This run uses the ASAP7 PDK with modified .lib files. The gates' delay, capacitance and power values were changed, so the results differ from those of the original ASAP7. The other PDK files (.lef, .gds, wire RC) are unchanged.

$ cat src/rtl/boot_loader_pkg.sv
// Shared CPU package: loader state encoding and machine word width.
// Imported by the loader and by the system FSM that decodes loader status.
package boot_loader_pkg;

  localparam int WORD_W = 16;

  typedef logic [WORD_W-1:0] word_t;

  typedef enum logic [1:0] {
    LD_IDLE  = 2'd0,
    LD_FETCH = 2'd1,
    LD_WRITE = 2'd2,
    LD_DONE  = 2'd3
  } ld_state_t;

  function automatic logic ld_busy(ld_state_t s);
    return (s == LD_FETCH) || (s == LD_WRITE);
  endfunction

endpackage

$ cat src/rtl/boot_loader.sv
// Boot loader: copies a program from a synchronous ROM into RAM, two cycles
// per word (FETCH presents the address, WRITE consumes the ROM data).
//
// Ports:
//   clock, reset      sole clock; async active-high reset
//   start             load request (restarts from IDLE or DONE)
//   rom_addr/rom_data ROM word index out, read data in (1-cycle latency)
//   mem_write/addr/   RAM write strobe, address (BASE_ADDR+index, wraps)
//   mem_write_data    and data (ROM word passed through)
//   busy, done        copy in progress / copy completed (level)
//   word_count        words written by the current/last copy
//   checksum          mod-2^16 sum of the words written
module boot_loader
  import boot_loader_pkg::*;
#(
  parameter int unsigned PROG_WORDS = 16,
  parameter logic [15:0] BASE_ADDR  = 16'h0000,
  parameter logic [15:0] END_MARKER = 16'hFFFF
) (
  input  logic        clock,
  input  logic        reset,
  input  logic        start,
  output logic [15:0] rom_addr,
  input  logic [15:0] rom_data,
  output logic        mem_write,
  output logic [15:0] mem_addr,
  output logic [15:0] mem_write_data,
  output logic        busy,
  output logic        done,
  output logic [15:0] word_count,
  output logic [15:0] checksum
);

  localparam word_t LAST_IDX = word_t'(PROG_WORDS - 1);

  ld_state_t r_state;
  ld_state_t w_next;
  word_t     r_index;
  word_t     r_count;
  word_t     r_sum;

  logic w_launch;
  logic w_marker;
  logic w_write;
  logic w_last;

  assign w_marker = (rom_data == END_MARKER);
  assign w_last   = (r_index == LAST_IDX);

  // Two-process FSM: next state and strobes, defaults first.
  always_comb begin
    w_next   = r_state;
    w_launch = 1'b0;
    w_write  = 1'b0;
    unique case (r_state)
      LD_IDLE, LD_DONE: begin
        if (start) begin
          w_launch = 1'b1;
          w_next   = LD_FETCH;
        end
      end
      LD_FETCH: begin
        w_next = LD_WRITE;
      end
      LD_WRITE: begin
        unique case (1'b1)
          w_marker: w_next = LD_DONE;
          w_last: begin
            w_write = 1'b1;
            w_next  = LD_DONE;
          end
          default: begin
            w_write = 1'b1;
            w_next  = LD_FETCH;
          end
        endcase
      end
      default: w_next = LD_IDLE;
    endcase
  end

  always_ff @(posedge clock or posedge reset) begin
    if (reset) begin
      r_state <= LD_IDLE;
    end else begin
      r_state <= w_next;
    end
  end

  always_ff @(posedge clock or posedge reset) begin
    if (reset) begin
      r_index <= '0;
      r_count <= '0;
      r_sum   <= '0;
    end else if (w_launch) begin
      r_index <= '0;
      r_count <= '0;
      r_sum   <= '0;
    end else if (w_write) begin
      r_index <= r_index + 16'd1;
      r_count <= r_count + 16'd1;
      r_sum   <= r_sum + rom_data;
    end
  end

  assign rom_addr       = r_index;
  assign mem_write      = w_write;
  assign mem_addr       = BASE_ADDR + r_index;
  assign mem_write_data = rom_data;
  assign busy           = ld_busy(r_state);
  assign done           = (r_state == LD_DONE);
  assign word_count     = r_count;
  assign checksum       = r_sum;

endmodule
$ cat config.mk
export PLATFORM = asap7
export DESIGN_NAME = boot_loader
export DESIGN_NICKNAME = d
export VERILOG_FILES = /design/src/rtl/boot_loader_pkg.sv /design/src/rtl/boot_loader.sv
export SDC_FILE = /design/constraint.sdc
export NUM_CORES = 1
export LEC_CHECK = 0
export ABC_AREA = 1
export ABC_CLOCK_PERIOD_IN_PS = 280
export BUFFER_PORTS_ARGS = -buffer_cell BUFx3_ASAP7_75t_R
export CORE_ASPECT_RATIO = 1.25
export CORE_MARGIN = 2
export CORE_UTILIZATION = 56
export CORNER = TC
export DETAILED_ROUTE_END_ITERATION = 10
export PLACE_DENSITY = 0.85
export SYNTH_ARGS = -nofsm -noshare
export SYNTH_HDL_FRONTEND = slang
export SYNTH_SLANG_ARGS = --single-unit
export TC_NLDM_LIB_FILES = /design/modified/asap7sc7p5t_AO_RVT_TT_nldm_211120.lib /design/modified/asap7sc7p5t_INVBUF_RVT_TT_nldm_220122.lib /design/modified/asap7sc7p5t_OA_RVT_TT_nldm_211120.lib /design/modified/asap7sc7p5t_SIMPLE_RVT_TT_nldm_211120.lib /design/modified/asap7sc7p5t_SEQ_RVT_TT_nldm_220123.lib
export TNS_END_PERCENT = 50
$ cat constraint.sdc
# times in ps, capacitances in fF
create_clock -name clock -period 280 [get_ports clock]
set_input_delay 14 -clock clock [delete_from_list [all_inputs] [get_ports clock]]
set_output_delay 14 -clock clock [all_outputs]
set_load 10 [all_outputs]
$ cat asap7_excerpts/config.mk
# Excerpt of asap7/config.mk
# The design's config.mk overrides what is set with ?=.
export DONT_USE_CELLS          = *x1p*_ASAP7* *xp*_ASAP7*
export DONT_USE_CELLS          += SDF* ICG*
export MIN_ROUTING_LAYER       ?= M2
export MIN_CLK_ROUTING_LAYER   ?= M4
export MAX_ROUTING_LAYER       ?= M7
$ cat asap7_excerpts/tech.lef
# Excerpt of asap7/lef/asap7_tech_1x_201209.lef
LAYER M1
  TYPE ROUTING ;
  DIRECTION VERTICAL ;
  PITCH 0.036 ;
  WIDTH 0.018 ;
END M1
LAYER M2
  TYPE ROUTING ;
  DIRECTION HORIZONTAL ;
  WIDTH 0.018 ;
  PITCH 0.045 0.036 ;
END M2
LAYER M3
  TYPE ROUTING ;
  DIRECTION VERTICAL ;
  PITCH 0.036 ;
  WIDTH 0.018 ;
END M3
LAYER M4
  TYPE ROUTING ;
  DIRECTION HORIZONTAL ;
  PITCH 0.048 ;
  WIDTH 0.024 ;
END M4
LAYER M5
  TYPE ROUTING ;
  DIRECTION VERTICAL ;
  PITCH 0.048 ;
  WIDTH 0.024 ;
END M5
LAYER M6
  TYPE ROUTING ;
  DIRECTION HORIZONTAL ;
  PITCH 0.064 ;
  WIDTH 0.032 ;
END M6
LAYER M7
  TYPE ROUTING ;
  DIRECTION VERTICAL ;
  PITCH 0.064 ;
  WIDTH 0.032 ;
  TYPE ROUTING ;
  DIRECTION VERTICAL ;
END M7
# Excerpt of asap7/lef/asap7sc7p5t_28_R_1x_220121a.lef
SITE asap7sc7p5t
  CLASS CORE ;
  SIZE 0.054 BY 0.270 ;
END asap7sc7p5t
$ cat asap7_excerpts/setRC.tcl
# Excerpt of asap7/setRC.tcl
# Resistance in kohm and capacitance in fF, per um of wire. Final timing uses extracted values instead.
set_layer_rc -layer M2 -resistance 4.62311E-02 -capacitance 1.84542E-01
set_layer_rc -layer M3 -resistance 3.63251E-02 -capacitance 1.53955E-01
set_layer_rc -layer M4 -resistance 2.03083E-02 -capacitance 1.89434E-01
set_layer_rc -layer M5 -resistance 1.93005E-02 -capacitance 1.71593E-01
set_layer_rc -layer M6 -resistance 1.18619E-02 -capacitance 1.76146E-01
set_layer_rc -layer M7 -resistance 1.25311E-02 -capacitance 1.47030E-01
set_wire_rc -signal -resistance 3.23151E-02 -capacitance 1.73323E-01
set_wire_rc -clock -resistance 5.13971E-02 -capacitance 1.44549E-01
$ cat asap7_excerpts/modified/cells.lib
/* modified .lib (not the original values) */
/* Excerpt of the modified library that the flow read. Cells: for some kinds of gate, the type with
   the most total area after synthesis of the first run. It also covers part of the worst setup path
   after layout of the first run. Delay tables are given for some arcs of that path, cut to the rows
   and columns near its slews and loads. Of an arc's conditions, only those that set its delay on
   the path are kept. Further tables are examples, with their first few index points only. Units and
   nominal conditions, the same in each file, are given once. Everything else is left out. */
/* /design/modified/asap7sc7p5t_AO_RVT_TT_nldm_211120.lib (modified) */
library (asap7sc7p5t_AO_RVT_TT_nldm_211120) {
  delay_model : table_lookup;
  capacitive_load_unit (1,ff);
  leakage_power_unit : "1pW";
  time_unit : "1ps";
  voltage_unit : "1V";
  nom_voltage : 0.7;
  lu_table_template (delay_template_7x7_x1) {
    variable_1 : input_net_transition;
    variable_2 : total_output_net_capacitance;
  }
  cell (AOI21x1_ASAP7_75t_R) {
    area : 0.11664;
    leakage_power () {
      value : 199.326;
    }
    pin (Y) {
      direction : output;
      function : "(!A1 * !B) + (!A2 * !B)";
      timing () {
        related_pin : "A1";
        timing_sense : negative_unate;
        timing_type : combinational;
        cell_rise (delay_template_7x7_x1) {
          index_1 ("5, 10, 20");
          index_2 ("0.36, 0.72");
          values ( \
            "7.31935, 8.68816", \
            "8.43658, 9.7924", \
            "10.1035, 11.7357" \
          );
        }
      }
    }
    pin (A1) {
      direction : input;
      capacitance : 1.17927;
      rise_capacitance : 1.16476;
      fall_capacitance : 1.17927;
    }
    pin (A2) {
      direction : input;
      capacitance : 1.02109;
      rise_capacitance : 1.02109;
      fall_capacitance : 1.02021;
    }
    pin (B) {
      direction : input;
      capacitance : 1.20243;
      rise_capacitance : 1.20243;
      fall_capacitance : 1.20034;
    }
  }
}
/* /design/modified/asap7sc7p5t_INVBUF_RVT_TT_nldm_220122.lib (modified) */
library (asap7sc7p5t_INVBUF_RVT_TT_nldm_211120) {
  lu_table_template (delay_template_7x7_x1) {
    variable_1 : input_net_transition;
    variable_2 : total_output_net_capacitance;
  }
  cell (BUFx2_ASAP7_75t_R) {
    area : 0.0729;
    leakage_power () {
      value : 203.275;
    }
    pin (Y) {
      direction : output;
      function : "A";
    }
    pin (A) {
      direction : input;
      capacitance : 0.55565;
      rise_capacitance : 0.55565;
      fall_capacitance : 0.555599;
    }
  }
  cell (BUFx3_ASAP7_75t_R) {
    area : 0.08748;
    pin (Y) {
      direction : output;
      function : "A";
      timing () {
        related_pin : "A";
        timing_sense : positive_unate;
        timing_type : combinational;
        cell_rise (delay_template_7x7_x1) {
          index_1 ("40, 80, 160");
          index_2 ("5.76, 11.52");
          values ( \
            "32.6528, 40.6303", \
            "39.9537, 47.9373", \
            "49.8578, 57.8596" \
          );
        }
      }
    }
    pin (A) {
      direction : input;
      capacitance : 0.654774;
      rise_capacitance : 0.654774;
      fall_capacitance : 0.654749;
    }
  }
  cell (INVx1_ASAP7_75t_R) {
    area : 0.04374;
    leakage_power () {
      value : 106.41;
    }
    pin (Y) {
      direction : output;
      function : "!A";
      timing () {
        related_pin : "A";
        timing_sense : negative_unate;
        timing_type : combinational;
        cell_rise (delay_template_7x7_x1) {
          index_1 ("20, 40");
          index_2 ("1.44, 2.88");
          values ( \
            "11.1461, 15.4502", \
            "15.11, 20.6124" \
          );
        }
      }
    }
    pin (A) {
      direction : input;
      capacitance : 0.830704;
      rise_capacitance : 0.830704;
      fall_capacitance : 0.830327;
    }
  }
}
/* /design/modified/asap7sc7p5t_OA_RVT_TT_nldm_211120.lib (modified) */
library (asap7sc7p5t_OA_RVT_TT_nldm_211120) {
  lu_table_template (delay_template_7x7_x1) {
    variable_1 : input_net_transition;
    variable_2 : total_output_net_capacitance;
  }
  power_lut_template (power_template_7x7_x1) {
    variable_1 : input_transition_time;
    variable_2 : total_output_net_capacitance;
  }
  cell (OA21x2_ASAP7_75t_R) {
    area : 0.10206;
    pin (Y) {
      direction : output;
      function : "(A1 * B) + (A2 * B)";
      timing () {
        related_pin : "B";
        timing_sense : positive_unate;
        timing_type : combinational;
        when : "(A1 * !A2)";
        cell_rise (delay_template_7x7_x1) {
          index_1 ("5, 10, 20, 40");
          index_2 ("23.04, 46.08");
          values ( \
            "41.2978, 69.6086", \
            "42.0278, 70.339", \
            "43.4429, 71.7569", \
            "46.0581, 74.3721" \
          );
        }
      }
    }
    pin (A1) {
      direction : input;
      capacitance : 0.759917;
      rise_capacitance : 0.749589;
      fall_capacitance : 0.759917;
    }
    pin (A2) {
      direction : input;
      capacitance : 0.801301;
      rise_capacitance : 0.799976;
      fall_capacitance : 0.801301;
    }
    pin (B) {
      direction : input;
      capacitance : 0.784536;
      rise_capacitance : 0.784536;
      fall_capacitance : 0.774202;
    }
  }
  cell (OAI21x1_ASAP7_75t_R) {
    area : 0.11664;
    leakage_power () {
      value : 166.701;
    }
    pin (Y) {
      direction : output;
      function : "(!A1 * !A2) + (!B)";
      internal_power () {
        related_pin : "B";
        when : "(!A1 * A2)";
        rise_power (power_template_7x7_x1) {
          index_1 ("5, 10");
          index_2 ("0.72, 1.44");
          values ( \
            "0.510024, 0.515502", \
            "0.495168, 0.505089" \
          );
        }
      }
    }
    pin (A1) {
      direction : input;
      capacitance : 1.52399;
      rise_capacitance : 1.52399;
      fall_capacitance : 1.50296;
    }
    pin (A2) {
      direction : input;
      capacitance : 1.30492;
      rise_capacitance : 1.30492;
      fall_capacitance : 1.30482;
    }
    pin (B) {
      direction : input;
      capacitance : 1.71345;
      rise_capacitance : 1.71051;
      fall_capacitance : 1.71345;
    }
  }
}
/* /design/modified/asap7sc7p5t_SIMPLE_RVT_TT_nldm_211120.lib (modified) */
library (asap7sc7p5t_SIMPLE_RVT_TT_nldm_211120) {
  lu_table_template (delay_template_7x7_x1) {
    variable_1 : input_net_transition;
    variable_2 : total_output_net_capacitance;
  }
  power_lut_template (power_template_7x7_x1) {
    variable_1 : input_transition_time;
    variable_2 : total_output_net_capacitance;
  }
  cell (AND2x2_ASAP7_75t_R) {
    area : 0.08748;
    leakage_power () {
      value : 256.134;
    }
    pin (Y) {
      direction : output;
      function : "(A * B)";
    }
    pin (A) {
      direction : input;
      capacitance : 0.589658;
      rise_capacitance : 0.589658;
      fall_capacitance : 0.573526;
    }
    pin (B) {
      direction : input;
      capacitance : 0.642113;
      rise_capacitance : 0.64175;
      fall_capacitance : 0.642113;
    }
  }
  cell (AND2x4_ASAP7_75t_R) {
    area : 0.1458;
    pin (Y) {
      direction : output;
      function : "(A * B)";
      timing () {
        related_pin : "B";
        timing_sense : positive_unate;
        timing_type : combinational;
        cell_rise (delay_template_7x7_x1) {
          index_1 ("5, 10, 20");
          index_2 ("2.88, 5.76");
          values ( \
            "14.1935, 16.9238", \
            "15.336, 18.0569", \
            "17.7666, 20.4806" \
          );
        }
      }
    }
    pin (A) {
      direction : input;
      capacitance : 1.24784;
      rise_capacitance : 1.24784;
      fall_capacitance : 1.22017;
    }
    pin (B) {
      direction : input;
      capacitance : 1.20343;
      rise_capacitance : 1.20225;
      fall_capacitance : 1.20343;
    }
  }
  cell (FAx1_ASAP7_75t_R) {
    area : 0.20412;
    leakage_power () {
      value : 241.895;
    }
    pin (CON) {
      direction : output;
      function : "(!A * !B) + (!A * !CI) + (!B * !CI)";
      timing () {
        related_pin : "A";
        timing_sense : negative_unate;
        timing_type : combinational;
        cell_rise (delay_template_7x7_x1) {
          index_1 ("5, 10, 20");
          index_2 ("0.72, 1.44, 2.88");
          values ( \
            "20.4008, 26.3852, 38.2888", \
            "22.1001, 28.1417, 40.0306", \
            "25.1408, 31.1748, 43.1111" \
          );
        }
      }
    }
    pin (SN) {
      direction : output;
      function : "(A * B * !CI) + (A * !B * CI) + (!A * B * CI) + (!A * !B * !CI)";
    }
    pin (A) {
      direction : input;
      capacitance : 2.39332;
      rise_capacitance : 2.38851;
      fall_capacitance : 2.39332;
    }
    pin (B) {
      direction : input;
      capacitance : 2.61569;
      rise_capacitance : 2.61458;
      fall_capacitance : 2.61569;
    }
    pin (CI) {
      direction : input;
      capacitance : 1.95774;
      rise_capacitance : 1.95491;
      fall_capacitance : 1.95774;
    }
  }
  cell (NAND2x1_ASAP7_75t_R) {
    area : 0.08748;
    leakage_power () {
      value : 87.5861;
    }
    pin (Y) {
      direction : output;
      function : "(!A) + (!B)";
      timing () {
        related_pin : "A";
        timing_sense : negative_unate;
        timing_type : combinational;
        cell_rise (delay_template_7x7_x1) {
          index_1 ("5, 10, 20");
          index_2 ("0.72, 1.44");
          values ( \
            "10.1696, 13.0745", \
            "11.8506, 14.8509", \
            "15.4357, 18.3794" \
          );
        }
      }
      internal_power () {
        related_pin : "B";
        rise_power (power_template_7x7_x1) {
          index_1 ("5, 10, 20");
          index_2 ("0.72, 1.44");
          values ( \
            "0.285026, 0.296364", \
            "0.273812, 0.282696", \
            "0.26272, 0.269479" \
          );
        }
      }
    }
    pin (A) {
      direction : input;
      capacitance : 0.970379;
      rise_capacitance : 0.970379;
      fall_capacitance : 0.934892;
    }
    pin (B) {
      direction : input;
      capacitance : 0.970524;
      rise_capacitance : 0.969066;
      fall_capacitance : 0.970524;
    }
  }
  cell (NOR2x1_ASAP7_75t_R) {
    area : 0.08748;
    leakage_power () {
      value : 116.529;
    }
    pin (Y) {
      direction : output;
      function : "(!A * !B)";
      timing () {
        related_pin : "A";
        timing_sense : negative_unate;
        timing_type : combinational;
        cell_rise (delay_template_7x7_x1) {
          index_1 ("5, 10");
          index_2 ("0.72, 1.44");
          values ( \
            "9.4011, 12.243", \
            "10.9242, 13.7885" \
          );
        }
      }
    }
    pin (A) {
      direction : input;
      capacitance : 1.26171;
      rise_capacitance : 1.21432;
      fall_capacitance : 1.26171;
    }
    pin (B) {
      direction : input;
      capacitance : 1.28165;
      rise_capacitance : 1.28165;
      fall_capacitance : 1.27853;
    }
  }
  cell (OR3x1_ASAP7_75t_R) {
    area : 0.08748;
    leakage_power () {
      value : 126.447;
    }
    pin (Y) {
      direction : output;
      function : "(A) + (B) + (C)";
      timing () {
        related_pin : "A";
        timing_sense : positive_unate;
        timing_type : combinational;
        cell_rise (delay_template_7x7_x1) {
          index_1 ("5, 10, 20");
          index_2 ("0.72, 1.44, 2.88");
          values ( \
            "10.2446, 12.601, 17.0791", \
            "11.5349, 13.8869, 18.372", \
            "13.7487, 16.1063, 20.5964" \
          );
        }
      }
    }
    pin (A) {
      direction : input;
      capacitance : 0.834028;
      rise_capacitance : 0.834028;
      fall_capacitance : 0.831071;
    }
    pin (B) {
      direction : input;
      capacitance : 0.779817;
      rise_capacitance : 0.763858;
      fall_capacitance : 0.779817;
    }
    pin (C) {
      direction : input;
      capacitance : 0.780221;
      rise_capacitance : 0.762772;
      fall_capacitance : 0.780221;
    }
  }
  cell (TIEHIx1_ASAP7_75t_R) {
    area : 0.04374;
    leakage_power () {
      value : 1.59584;
    }
    pin (H) {
      direction : output;
      function : "1";
    }
  }
  cell (XOR2x2_ASAP7_75t_R) {
    area : 0.16038;
    leakage_power () {
      value : 500.127;
    }
    pin (Y) {
      direction : output;
      function : "(A * !B) + (!A * B)";
      timing () {
        related_pin : "A";
        timing_sense : positive_unate;
        timing_type : combinational;
        when : "!B";
        cell_rise (delay_template_7x7_x1) {
          index_1 ("5, 10");
          index_2 ("1.44, 2.88, 5.76");
          values ( \
            "13.6624, 15.9795, 19.9506", \
            "14.3779, 16.6934, 20.6644" \
          );
        }
      }
    }
    pin (A) {
      direction : input;
      capacitance : 1.29838;
      rise_capacitance : 1.1832;
      fall_capacitance : 1.29838;
    }
    pin (B) {
      direction : input;
      capacitance : 1.37056;
      rise_capacitance : 1.37056;
      fall_capacitance : 1.35972;
    }
  }
}
/* /design/modified/asap7sc7p5t_SEQ_RVT_TT_nldm_220123.lib (modified) */
library (asap7sc7p5t_SEQ_RVT_TT_nldm_220123) {
  lu_table_template (delay_template_7x7) {
    variable_1 : input_net_transition;
    variable_2 : total_output_net_capacitance;
  }
  power_lut_template (passive_power_template_7x1) {
    variable_1 : input_transition_time;
  }
  cell (DFFASRHQNx1_ASAP7_75t_R) {
    area : 0.37908;
    leakage_power () {
      value : 294.326;
    }
    pin (QN) {
      direction : output;
      function : "IQN";
      timing () {
        related_pin : "CLK";
        timing_sense : non_unate;
        timing_type : rising_edge;
        cell_fall (delay_template_7x7) {
          index_1 ("10, 20, 40, 80");
          index_2 ("2.88, 5.76");
          values ( \
            "46.8829, 56.0147", \
            "49.1682, 58.3016", \
            "53.0223, 62.1584", \
            "58.6124, 67.7511" \
          );
        }
      }
    }
    pin (CLK) {
      direction : input;
      capacitance : 0.583253;
      rise_capacitance : 0.583253;
      fall_capacitance : 0.580981;
      internal_power () {
        when : "(!D * !RESETN * !SETN * !QN)";
        rise_power (passive_power_template_7x1) {
          index_1 ("5, 10, 20");
          values ( \
            "0.349788, 0.345981, 0.339589" \
          );
        }
      }
    }
    pin (D) {
      direction : input;
      capacitance : 0.707716;
      rise_capacitance : 0.707716;
      fall_capacitance : 0.704031;
    }
    pin (RESETN) {
      direction : input;
      capacitance : 0.932135;
      rise_capacitance : 0.932135;
      fall_capacitance : 0.929028;
    }
    pin (SETN) {
      direction : input;
      capacitance : 1.36011;
      rise_capacitance : 1.35732;
      fall_capacitance : 1.36011;
    }
    ff (IQN,IQNN) {
      clear : "!SETN";
      clocked_on : "CLK";
      next_state : "!D";
      preset : "!RESETN";
    }
  }
}
The following results are with the modified .lib, not the original.
; Yosys cells after proc, flatten, opt, wreduce, memory -nomap -nowiden
; Index checks and enable logic that the tools add are counted.
[op_classes]
n_addsub = 3
n_eq_ne = 6
mux = 13
n_reduce_logical = 5
[op_table]
columns = op, n
row1 = $mux 16, 6
row2 = $add 16x1->16 const B, 2
row3 = $add 16x16->16, 1
row4 = $eq 16x16->1 const B, 1
row5 = $eq 16x4->1 const B, 1
row6 = $pmux 2 s3, 1
row7 = $eq 2x2->1 const B, 2
row8 = $mux 1, 4
row9 = $mux 2, 2
row10 = $reduce_or 2->1, 2
row11 = $eq 2x1->1 const B, 1
row12 = $logic_not 2->1, 1
row13 = $ne 2x2->1 const B, 1
row14 = $reduce_bool 2->1, 1
row15 = $logic_or 1x1->1, 1
[totals]
regBits = 50
in_bits = 19
out_inout_bits = 83

; Longest topological paths before layout
; Gate-level depths: netlist of the first run.
[depth]
word_depth = 5
mapped_depth = 9

; Worst setup path before layout of the first run
; No wires, ideal clock.
[synth_path]
path_kind = flip-flop to flip-flop
startpoint = register r_sum[0], in the netlist checksum[0]
endpoint = register r_sum[6], in the netlist checksum[6]
setup_ps = 16.1
arrival_time_ps = 235.1
t_required_ps = 263.9
path_slack_ps = 28.7
stages_incl_launch_ff = 9
path_buffers = 0
path_cell_list = DFFASRHQNx1 INVx1 NAND2x1 FAx1 INVx1 OA21x2 OA21x2 AO21x1 OAI22x1
[synth_via]
elab_chain_cells = 3
[synth_rtl]
columns = element, line
row1 = "start, declared", boot_loader.sv:40  ; word_t r_sum;
row2 = "start signal, assigned", boot_loader.sv:102  ; r_sum <= r_sum + rom_data;
row3 = $add 16x16->16, boot_loader.sv:102
row4 = $mux 16, boot_loader.sv:99  ; end else if (w_write) begin
row5 = $mux 16, boot_loader.sv:95  ; end else if (w_launch) begin
; Every way passes these cells. The select of a mux whose other input is x is not followed.
; A chain may end at the register's enable or synchronous reset.

; Final worst setup path of the first run
[layout_path]
startpoint = register r_state[1]
endpoint = output mem_write
[layout_via]
elab_chain_cells = 2
[layout_rtl]
columns = element, line
row1 = "start, declared", boot_loader.sv:36  ; ld_state_t r_state;
row2 = "start signal, assigned", boot_loader.sv:86  ; r_state <= w_next;
row3 = $eq 2x2->1, boot_loader.sv:55  ; unique case (r_state)
row4 = $mux 1, boot_loader.sv:55
row5 = "end, declared", boot_loader.sv:25  ; output logic mem_write,
; Every way passes these cells.

; Cells and area after synthesis of the first run, for the excerpt's cell types
[synth_cells_by_type]
columns = cell_type, n, total_area_um2
row1 = DFFASRHQNx1, 50, 18.954
row2 = OAI21x1, 37, 4.316
row3 = NAND2x1, 47, 4.112
row4 = OA21x2, 38, 3.878
row5 = INVx1, 79, 3.455
row6 = XOR2x2, 19, 3.047
row7 = AND2x2, 31, 2.712
row8 = BUFx2, 35, 2.552
row9 = NOR2x1, 21, 1.837
row10 = AOI21x1, 14, 1.633
row11 = OR3x1, 7, 0.612
row12 = AND2x4, 3, 0.437
row13 = BUFx3, 4, 0.350
row14 = FAx1, 1, 0.204
row15 = TIEHIx1, 1, 0.044
row16 = types not in the excerpt (21), 79, 9.273
row17 = all cells, 466, 57.416

; Worst setup path after layout of the first run, arc by arc
; With extracted wires. A load is pins plus wire; the timer also models wire resistance, so a delay can differ from the table's value at that load.
[layout_launch]
path_kind = flip-flop to output port
launch_clk_at_ps = 62.0
[layout_arcs]
columns = cell_type, pins, edges, wire_delay_in_ps, input_slew_ps, output_load_fF, cell_delay_ps
row1 = DFFASRHQNx1, CLK to QN, rise to fall, 0.0, 34.3, 3.78, 54.6
row2 = INVx1, A to Y, fall to rise, 0.3, 30.9, 1.92, 14.9
row3 = AND2x4, B to Y, rise to rise, 0.1, 18.1, 4.93, 19.1
row4 = OA21x2, B to Y, rise to rise, 0.4, 12.9, 23.38, 41.1
row5 = BUFx3, A to Y, rise to rise, 3.0, 71.7, 10.16, 43.9
[layout_capture]
arrival_time_ps = 240.6
t_required_ps = 266.0
path_slack_ps = 25.4

The following results are with the modified .lib, not the original.
==> results of run 1 <==
[critical path, stage by stage, from the launching register on]
cell,delay [ps]
DFFASRHQNx1,55
INVx1,15
AND2x4,19
OA21x2,41
BUFx3,44
[metal layers]
metal / share of wire, % / vias up
M1: - / 1659
M2: 32 / 2344
M3: 53 / 239
M4: 10 / 62
M5: 4.8 / 0
M6: 0 / 0
M7: 0 / -
[layout make-up]
class | count | area [µm²]
tie cells | 50 | 2.187
well taps | 82 | 2.391
clock inverters | 3 | 0.2479
multi-input cells | 293 | 31.57
flip-flops and latches | 50 | 18.95
inverters | 80 | 3.528
clock buffers | 5 | 0.5103
fillers | 565 | 30.01
repair buffers | 114 | 9.842
[layout by cell type, fill, tap and decap left out, types with 3 or more instances in the layout]
cell	n
BUFx3	105
INVx1	78
DFFASRHQNx1	50
TIEHIx1	50
NAND2x1	47
OA21x2	38
OAI21x1	37
AND2x2	31
NOR2x1	21
AND3x1	20
XOR2x2	19
AOI21x1	14
AO21x1	13
XNOR2x2	10
BUFx2	9
AND4x1	8
OR3x1	7
BUFx4	5
AO22x2	4
AND2x4	3
AO22x1	3
[through the flow]
| step | hold WS (ps) | utilization [%] | total power, mW | worst slack, ps | std cells |
|---|---|---|---|---|---|
| 2_1_floorplan | 22.78 | - | 1.585 | 28.75 | 515 |
| 3_3_place_gp | 42.34 | 68.34 | 1.806 | 58.39 | 660 |
| 3_5_place_dp | 41.98 | 68.34 | 1.817 | 53.50 | 660 |
| 4_1_cts | 0.3140 | 69.76 | 1.963 | 25.12 | 677 |
| 5_1_grt | 0.5774 | 69.76 | 2.011 | 14.65 | 677 |
| 6_report | 0.1360 | 69.76 | 1.955 | 25.40 | 677 |
[final timing paths]
path                               start       endpoint  slack [ps]  cells past startpoint
min in group clock          rom_data[10]   checksum[10]           2                      5
setup reg to reg              r_state[1]   rom_addr[10]          48                      9
hold reg to reg            word_count[2]  word_count[2]          42                      1
max in group asynchronous          reset    checksum[9]         238                      2
setup / recovery              r_state[1]      mem_write          25                      4
hold / removal                     reset    checksum[2]         0.1                      2
[state kept, by name, summed over array words and instances (netlist names)]
name / cells
checksum: 16
r_state: 2
rom_addr: 16
word_count: 16
[power by group through the flow]
stage | Sequential (mW) | Combinational, mW | Clock (mW)
floorplan | 0.418 | 1.17 | 0
global placement | 0.424 | 1.38 | 0
detailed placement | 0.426 | 1.39 | 0
CTS | 0.418 | 1.40 | 0.149
global route | 0.422 | 1.43 | 0.155
finish | 0.418 | 1.39 | 0.147
[cell families after synthesis]
family	after synthesis	synth area share (%)
AOI/OAI and AO/OA	113	21.86
adders and majority gates	1	0.3555
xor gates and xnor gates	29	8.101
buffers and inverters	122	11.93
and+or+nand+nor	150	24.66
DFF	50	33.01
other	1	0.07618
==> results.yml, run 1 <==
outcome:
  status: "finished clean"
floorplan:
  io-pin-count: 102
  rows: 41
  die_x_um: 13.06
  die_h_um: 15.32
  initial_core_util_pct: 57.86
  core_um2: 99.23
  dieArea_um2: 200.0
clocking:
  cts_root_buffer: "BUFx4"
  cts.repair.resized: 0
  ctsHoldBuffers: 9
  cts.sinks: 50
  insertion_delay_ps: 64
  cts_tree: "built"
  cts_setup_buffers: 0
  cts_buffers: 5
  ctsLongestPathBuffers: 2
  h-tree-depth: 2
  clk_pin_slew_worst_paths_ps: 35
yosys:
  synth_seq_cells: 50
  ys.flop_type: "DFFASRHQNx1"
  synthCells: 466
  avgSynthCellArea_um2: 0.1232
  synthArstFlopShare_pct: 100.0
  synth.largest_area_cell: "DFFASRHQNx1"
  seq_area_frac_synth_pct: 33.01
  yosysWarnings: 1
  syn_area_um2: 57.42
  synth_top_area_share_pct: 33.01
  synth_area_leaders: "DFFASRHQNx1 33%, OAI21x1 7.5%, NAND2x1 7.2%"
  synth_most_common_cell: "INVx1"
  yosysUniqueCellTypes: 36
  synthTopCellsByCount: "79 x INVx1, 50 x DFFASRHQNx1, 47 x NAND2x1"
power:
  power.switching_mw: 0.9426
  combPwrFrac_pct: 71.1
  p_per_area_nw_per_um2: 28230
  p_int_mw: 1.012
  pwr-share-clk_pct: 7.5
  seqPwrFrac_pct: 21.4
  swShare_pct: 48.22
  power_leakage_nw: 81.46
  vdd_drop_max_v: 0.01445
worst_setup_path:
  arrival_ps: 241
  critPathKind: "register to output port"
  worstPathRequired_ps: 266
  worstSetupEndpointType: "output port"
  worstPathMaxFanout: 23
  start_kind: "register"
route:
  routed-via-count: 4304
  wl_m3_um: 695
  post-route-drc-count: 0
  viasPerCell: 6.357
  route.m4.wl_um: 134
  wl_per_cell_um: 1.928
  first_iter_violations: 69
  routed_wirelength_um: 1305
  ant_nets: 0
  wl_m2_um: 413
  dr.pass1.iters: 3
sta:
  rsz0062_at_grt: "false"
  finalCriticalPeriod_ps: 254.6
  slew_headroom_pct: 35.87
  fmax_mhz: 3928
  finalHoldViolCount: 0
  fin_skew_ps: 5.296
  tns_ps: 0
  worst_pin_slew_ps: 205.2
  post-route-period-util_pct: 90.93
  drv_slew: 0
  setup_viol: 0
hold_path:
  min-delay-path-class: "input port to asynchronous set/reset pin"
placement:
  hpwl_um: 1062
  gp_congestion: 0.5761
  placed_area_um2: 67.81
  io_buffers: 101
global_routing:
  grt_pass1_vias: 4279
  m4_usage_pct: 2.971
  grt_use_total_pct: 7.937
  grt_use_m2_pct: 14.60
  overflow: 0
  grt_max_degree: 51
  use_m3_pct: 18.14
  grt_busiest_layer: "M3"
  grt_pass1_wl_um: 2067
finish:
  design_area_um2: 69.23
  drive_gt1_share_pct: 40.00
  antenna_cells: 0
  final_nets: 614
  syn2layout_area_growth_pct: 20.57
flow_run:
  drv_cap: 0
Note: power is estimated with default switching activity, not from simulation.
==> run 2, diff against run 1 <==
==> constraint.sdc (replaced) <==
# times in ps, capacitances in fF
create_clock -name clock -period 280 [get_ports clock]
set_input_delay 42 -clock clock [delete_from_list [all_inputs] [get_ports clock]]
set_output_delay 42 -clock clock [all_outputs]
set_load 10 [all_outputs]
The following results are with the modified .lib, not the original.
==> run 2 against run 1 <==
Against the previous run:
- design area shrank 0.59%
- clock power barely moved
- core utilization decreased by 0.41 points
- worst hold slack improved by 15 ps
- sequential power about the same
- global-route usage is 0.18 points lower
- sequential share of layout area grew 0.16 points
- power hardly changed
- non-clock buffer count fell by 7
- largest power group unchanged
==> results.yml, run 2 (synthesis results as in run 1) <==
global_routing:
  use_m3_pct: 17.67
  grt_busiest_layer: "M3"
  grt_pass1_wl_um: 2021
  grt_max_degree: 51
  grt_pass1_vias: 4169
  grt_use_m2_pct: 14.44
  m4_usage_pct: 2.890
  grt_use_total_pct: 7.752
  overflow: 0
worst_setup_path:
  critPathKind: "register to output port"
  arrival_ps: 228
  ff2ff_path_depth: 8
  path_buf_inv: 2
  worstPathCellList: "INVx1, AND2x4, OA21x2, BUFx3"
  start_kind: "register"
  worst-path-stages: 4
  worstPathMaxFanout: 14
  crit_slowest_cell: "DFFASRHQNx1"
  worstSetupEndpointType: "output port"
  reg2reg_slack_ps: 41
  crit_path_end: "mem_write"
  max_stage_delay_ps: 55
  r2r_end: "word_count[0]"
  worstPathRequired_ps: 238
  startpoint: "r_state[1]"
  timing.rr.start: "r_state[1]"
  path_delay_family: "flip-flops"
clocking:
  ctsHoldBuffers: 1
  cts.repair.resized: 0
  clk_pin_slew_worst_paths_ps: 34
  cts.sinks: 50
  ctsLongestPathBuffers: 2
  cts_root_buffer: "BUFx4"
  insertion_delay_ps: 64
  cts_buffers: 5
  h-tree-depth: 2
  cts_tree: "built"
  cts_setup_buffers: 0
finish:
  mostFrequentLayoutCells: "105 x BUFx3, 78 x INVx1, 50 x DFFASRHQNx1, 50 x TIEHIx1, 47 x NAND2x1"
  design_area_um2: 68.82
  fin_util_pct: 69.35
  final_nets: 607
  drive_gt1_share_pct: 39.29
  final_common_cell: "BUFx3"
  fin_cells: 670
  antenna_cells: 0
  fillCellCount: 587
  syn2layout_area_growth_pct: 19.86
power:
  power_leakage_nw: 81.36
  power.switching_mw: 0.9418
  p_per_area_nw_per_um2: 28380
  pwr-share-clk_pct: 7.7
  swShare_pct: 48.22
  seqPwrFrac_pct: 21.3
  vdd_drop_max_v: 0.01448
  combPwrFrac_pct: 71.0
  p_int_mw: 1.011
  total_power_mw: 1.953
route:
  routed-via-count: 4281
  routed_wirelength_um: 1276
  dr.pass1.iters: 4
  post-route-drc-count: 0
  viasPerCell: 6.390
  wl_per_cell_um: 1.904
  first_iter_violations: 62
  ant_nets: 0
sta:
  setup_viol: 0
  tns_ps: 0
  hold_ws_ps: 14.80
  layout_setup_ws_ps: 9.813
  finalHoldViolCount: 0
  rsz0062_at_grt: "false"
  post-route-period-util_pct: 96.50
  fmax_mhz: 3701
  fin_skew_ps: 5.944
  worst_pin_slew_ps: 215.4
  slew_headroom_pct: 32.68
  drv_slew: 0
  finalCriticalPeriod_ps: 270.2
outcome:
  status: "finished clean"
hold_path:
  min-delay-path-class: "input port to register"
  holdCritStartpoint: "start"
placement:
  placed_area_um2: 67.96
  place_inst: 661
  gp_congestion: 0.5711
  io_buffers: 101
  pre_cts_ws_ps: 32.33
  hpwl_um: 1053
floorplan:
  die_x_um: 13.06
  dieArea_um2: 200.0
  io-pin-count: 102
  rows: 41
  die_h_um: 15.32
  initial_core_util_pct: 57.86
  core_um2: 99.23
flow_run:
  drv_cap: 0
==> run 2: per-layer routing <==
layer	up-vias	part of all wire (%)	wire length, µm
M7	-	0	0
M4	58	10	131
M2	2317	33	416
M6	0	0	0
M3	261	52	667
M1	1645	-	-
M5	0	4.8	61
==> run 2: layout make-up <==
type / count / area, µm² / area share [%]
tap: 82 / 2.391 / 3.475
multi-input combinational: 293 / 31.57 / 45.87
clock inverter: 3 / 0.2770 / 0.4025
clock buffer: 5 / 0.5103 / 0.7415
timing repair buffer: 107 / 9.404 / 13.67
tie: 50 / 2.187 / 3.178
inverter: 80 / 3.528 / 5.127
sequential: 50 / 18.95 / 27.54
==> run 2: worst min-delay path: cells and delay by family <==
kind	cells	cell delay, ps
AOI/OAI and AO/OA	1	17
buffers and inverters	2	32
==> run 2: worst min path at each step <==
stage	endpoint	depth (start not counted)
2_1_floorplan	word_count[2]	1
3_3_place_gp	word_count[2]	1
3_5_place_dp	word_count[2]	1
4_1_cts	r_state[0]	3
5_1_grt	r_state[0]	3
6_report	r_state[0]	3
==> run 2: power by group through the flow <==
| stage | logic (mW) | registers [mW] | clock network [mW] |
|---|---|---|---|
| finish | 1.39 | 0.417 | 0.150 |
| CTS | 1.39 | 0.418 | 0.153 |
| detailed placement | 1.39 | 0.426 | 0 |
| global placement | 1.38 | 0.424 | 0 |
| global route | 1.43 | 0.422 | 0.159 |
| floorplan | 1.17 | 0.418 | 0 |
==> run 3, diff against run 2 <==
--- a/config.mk
+++ b/config.mk
@@ -5,15 +5,14 @@
 export SDC_FILE = /design/constraint.sdc
 export NUM_CORES = 1
 export LEC_CHECK = 0
-export ABC_AREA = 1
 export ABC_CLOCK_PERIOD_IN_PS = 280
 export BUFFER_PORTS_ARGS = -buffer_cell BUFx3_ASAP7_75t_R
 export CORE_ASPECT_RATIO = 1.25
 export CORE_MARGIN = 2
-export CORE_UTILIZATION = 56
+export CORE_UTILIZATION = 55
 export CORNER = TC
 export DETAILED_ROUTE_END_ITERATION = 10
-export PLACE_DENSITY = 0.85
+export PLACE_DENSITY = 0.86
 export SYNTH_ARGS = -nofsm -noshare
 export SYNTH_HDL_FRONTEND = slang
 export SYNTH_SLANG_ARGS = --single-unit
The following results are with the modified .lib, not the original.
==> run 3 against run 2 <==
Against the previous run:
- critical path type is now register to register
- sequential share of layout area is 0.32 points lower
- design area increased by 1.2%
- non-clock buffer count rose by 37
- register-to-register slack worse by 41 ps
- setup slack worse by 9.9 ps
- clock power barely moved
- synthesized cell count is 6.9% lower
- first-iteration DRC count is 68% higher
- the flow now finishes with violations (setup timing)
- combinational power is 17% lower
==> results.yml, run 3 <==
route:
  viasPerCell: 6.685
  ant_nets: 0
  routed-via-count: 4432
  first_iter_violations: 104
  post-route-drc-count: 0
  wl_per_cell_um: 2.039
  routed_wirelength_um: 1352
  dr.pass1.iters: 3
finish:
  regArea_um2: 18.95
  final_common_cell: "BUFx3"
  fin_cells: 663
  multiInputGateArea_um2: 29.60
  final_nets: 602
  drive_gt1_share_pct: 43.91
  design_area_um2: 69.62
  fillCellCount: 497
  antenna_cells: 0
  syn2layout_area_growth_pct: 26.39
  mostFrequentLayoutCells: "139 x BUFx3, 60 x INVx1, 50 x DFFASRHQNx1, 50 x TIEHIx1, 32 x XNOR2x2"
  fin_util_pct: 72.79
worst_setup_path:
  path_buf_inv: 1
  arrival_ps: 341
  start_kind: "register"
  reg2reg_slack_ps: -0.05
  critPathKind: "register to register"
  worstPathMaxFanout: 4
  path_delay_family: "adder cells"
  worstPathRequired_ps: 341
  startpoint: "checksum[0]"
  timing.rr.start: "checksum[0]"
  max_stage_delay_ps: 51
  worstPathCellList: "INVx3, NAND2x2, FAx1, MAJx2, MAJx2, AO21x1, AO21x1, AND4x1, OR4x1, AO22x1"
  crit_slowest_cell: "DFFASRHQNx1"
  worstSetupEndpointType: "register"
sta:
  post-route-period-util_pct: 100.0
  worst_pin_slew_ps: 112.9
  finalHoldViolCount: 0
  fin_skew_ps: 5.937
  slew_headroom_pct: 64.72
  setup_viol: 1
  layout_setup_ws_ps: -0.05165
  hold_ws_ps: 6.495
  drv_slew: 0
  finalCriticalPeriod_ps: 280.1
  rsz0062_at_grt: "true"
  fmax_mhz: 3571
clocking:
  h-tree-depth: 2
  ctsLongestPathBuffers: 2
  cts.sinks: 50
  insertion_delay_ps: 64
  cts_buffers: 5
  cts_tree: "built"
  clk_pin_slew_worst_paths_ps: 36
  cts_root_buffer: "BUFx4"
placement:
  gp_congestion: 0.6026
  io_buffers: 101
  place_inst: 653
  placed_area_um2: 68.39
  hpwl_um: 1122
global_routing:
  grt_pass1_vias: 4234
  grt_max_degree: 28
  grt_pass1_wl_um: 2119
  grt_use_total_pct: 8.326
  overflow: 0
yosys:
  synth.largest_area_cell: "DFFASRHQNx1"
  syn_area_um2: 55.08
  synthArstFlopShare_pct: 100.0
  synth-xor-area-share_pct: 11.12
  yosysWarnings: 1
  synth_top_area_share_pct: 34.41
  avgSynthCellArea_um2: 0.1269
  synth_most_common_cell: "INVx1"
  synth_compound_area_share_pct: 17.42
  synth_seq_cells: 50
  synth_comb_area_leader: "simple AND/OR/NAND/NOR gates"
  synthCells: 434
  yosysUniqueCellTypes: 37
  ys.flop_type: "DFFASRHQNx1"
  synth_fa_ha_area_share_pct: 1.800
  synthSimpleGateAreaFrac_pct: 23.13
  synth_area_leaders: "DFFASRHQNx1 34%, XNOR2x2 9.3%, BUFx2 6.2%"
  synthTopCellsByCount: "62 x INVx1, 50 x DFFASRHQNx1, 47 x BUFx2"
  seq_area_frac_synth_pct: 34.41
power:
  power_leakage_nw: 83.48
  seqPwrFrac_pct: 24.4
  total_power_mw: 1.733
  pwr-share-clk_pct: 8.7
  p_int_mw: 0.9477
  p_per_area_nw_per_um2: 24890
  vdd_drop_max_v: 0.007136
  combPwrFrac_pct: 66.9
  swShare_pct: 45.31
  power.switching_mw: 0.7853
hold_path:
  min-delay-path-class: "input port to asynchronous set/reset pin"
floorplan:
  core_um2: 95.64
  initial_core_util_pct: 57.59
  io-pin-count: 102
  dieArea_um2: 196.7
  rows: 40
  die_h_um: 15.19
  die_x_um: 12.95
outcome:
  failed_checks: "setup timing"
  status: "finished, violations left"
flow_run:
  drv_cap: 0
-- run 3: cell types whose count changed in the layout (fill, tap and decap cells not counted), moves of 12 or more --
cell,delta
BUFx3,+34
OR3x1,+12
XNOR2x2,+22
XOR2x2,-15
OAI21x1,-16
INVx1,-18
NOR2x1,-19
AO21x1,+18
NAND2x1,-30
OA21x2,-30
-- run 3: layout make-up --
type	instances	share of cell area (%)
Sequential cell	50	27.23
Tie cell	50	3.141
Inverter	63	4.063
Timing Repair Buffer	144	18.58
Clock buffer	5	0.7330
Multi-Input combinational cell	268	42.51
Clock inverter	3	0.3979
Tap cell	80	3.351
-- run 3: path summary, 6_finish.rpt --
kind / to / depth (start not counted)
min in group clock: r_state[0] / 3
max in group asynchronous: rom_addr[3] / 3
worst max register to register: checksum[14] / 10
worst min-delay path: checksum[14] / 2
worst max-delay path: checksum[14] / 10
worst min register to register: checksum[12] / 1
-- run 3: stage by stage --
step / setup slack (ps) / TNS [ps]
after CTS: -0.2869 / -0.2869
after global placement: -5.162 / -8.215
final: -0.05165 / -0.05165
after global routing: -11.61 / -18.39
after detailed placement: -8.251 / -29.66
after floorplan: -23.13 / -65.67
-- run 3: repair_timing --
action                     4_1_cts  5_1_grt
hold endpoints to repair         1        0
hold buffers                     1        0
pin swaps                        2        3
resized for setup                3        2
setup buffers                    0        1
setup endpoints to repair        3        4
-- run 3: logic make-up (layout without fill, tap and decap cells) --
family | Yosys count | after routing
xor+xnor | 38 | 38
compound gates | 88 | 88
flops | 50 | 50
fa+ha+maj | 7 | 7
simple gates | 135 | 135
buf+inv | 115 | 215
other cells | 1 | 50
-- run 3: metal layers --
metal / GRT usage (%) / share of wire [%] / wire, µm
M5: 2.708 / 4.5 / 61
M4: 4.034 / 12 / 156
M6: 0 / 0 / 0
M2: 15.07 / 31 / 415
M3: 18.52 / 53 / 718
M7: 0 / 0 / 0
-- run 3: power by group through the flow --
stage	sequential (mW)	clock [mW]	combinational, mW
2_1_floorplan	0.427	0	0.902
5_1_grt	0.428	0.158	1.19
3_3_place_gp	0.428	0	1.15
4_1_cts	0.422	0.152	1.16
3_5_place_dp	0.431	0	1.16
6_report	0.423	0.151	1.16
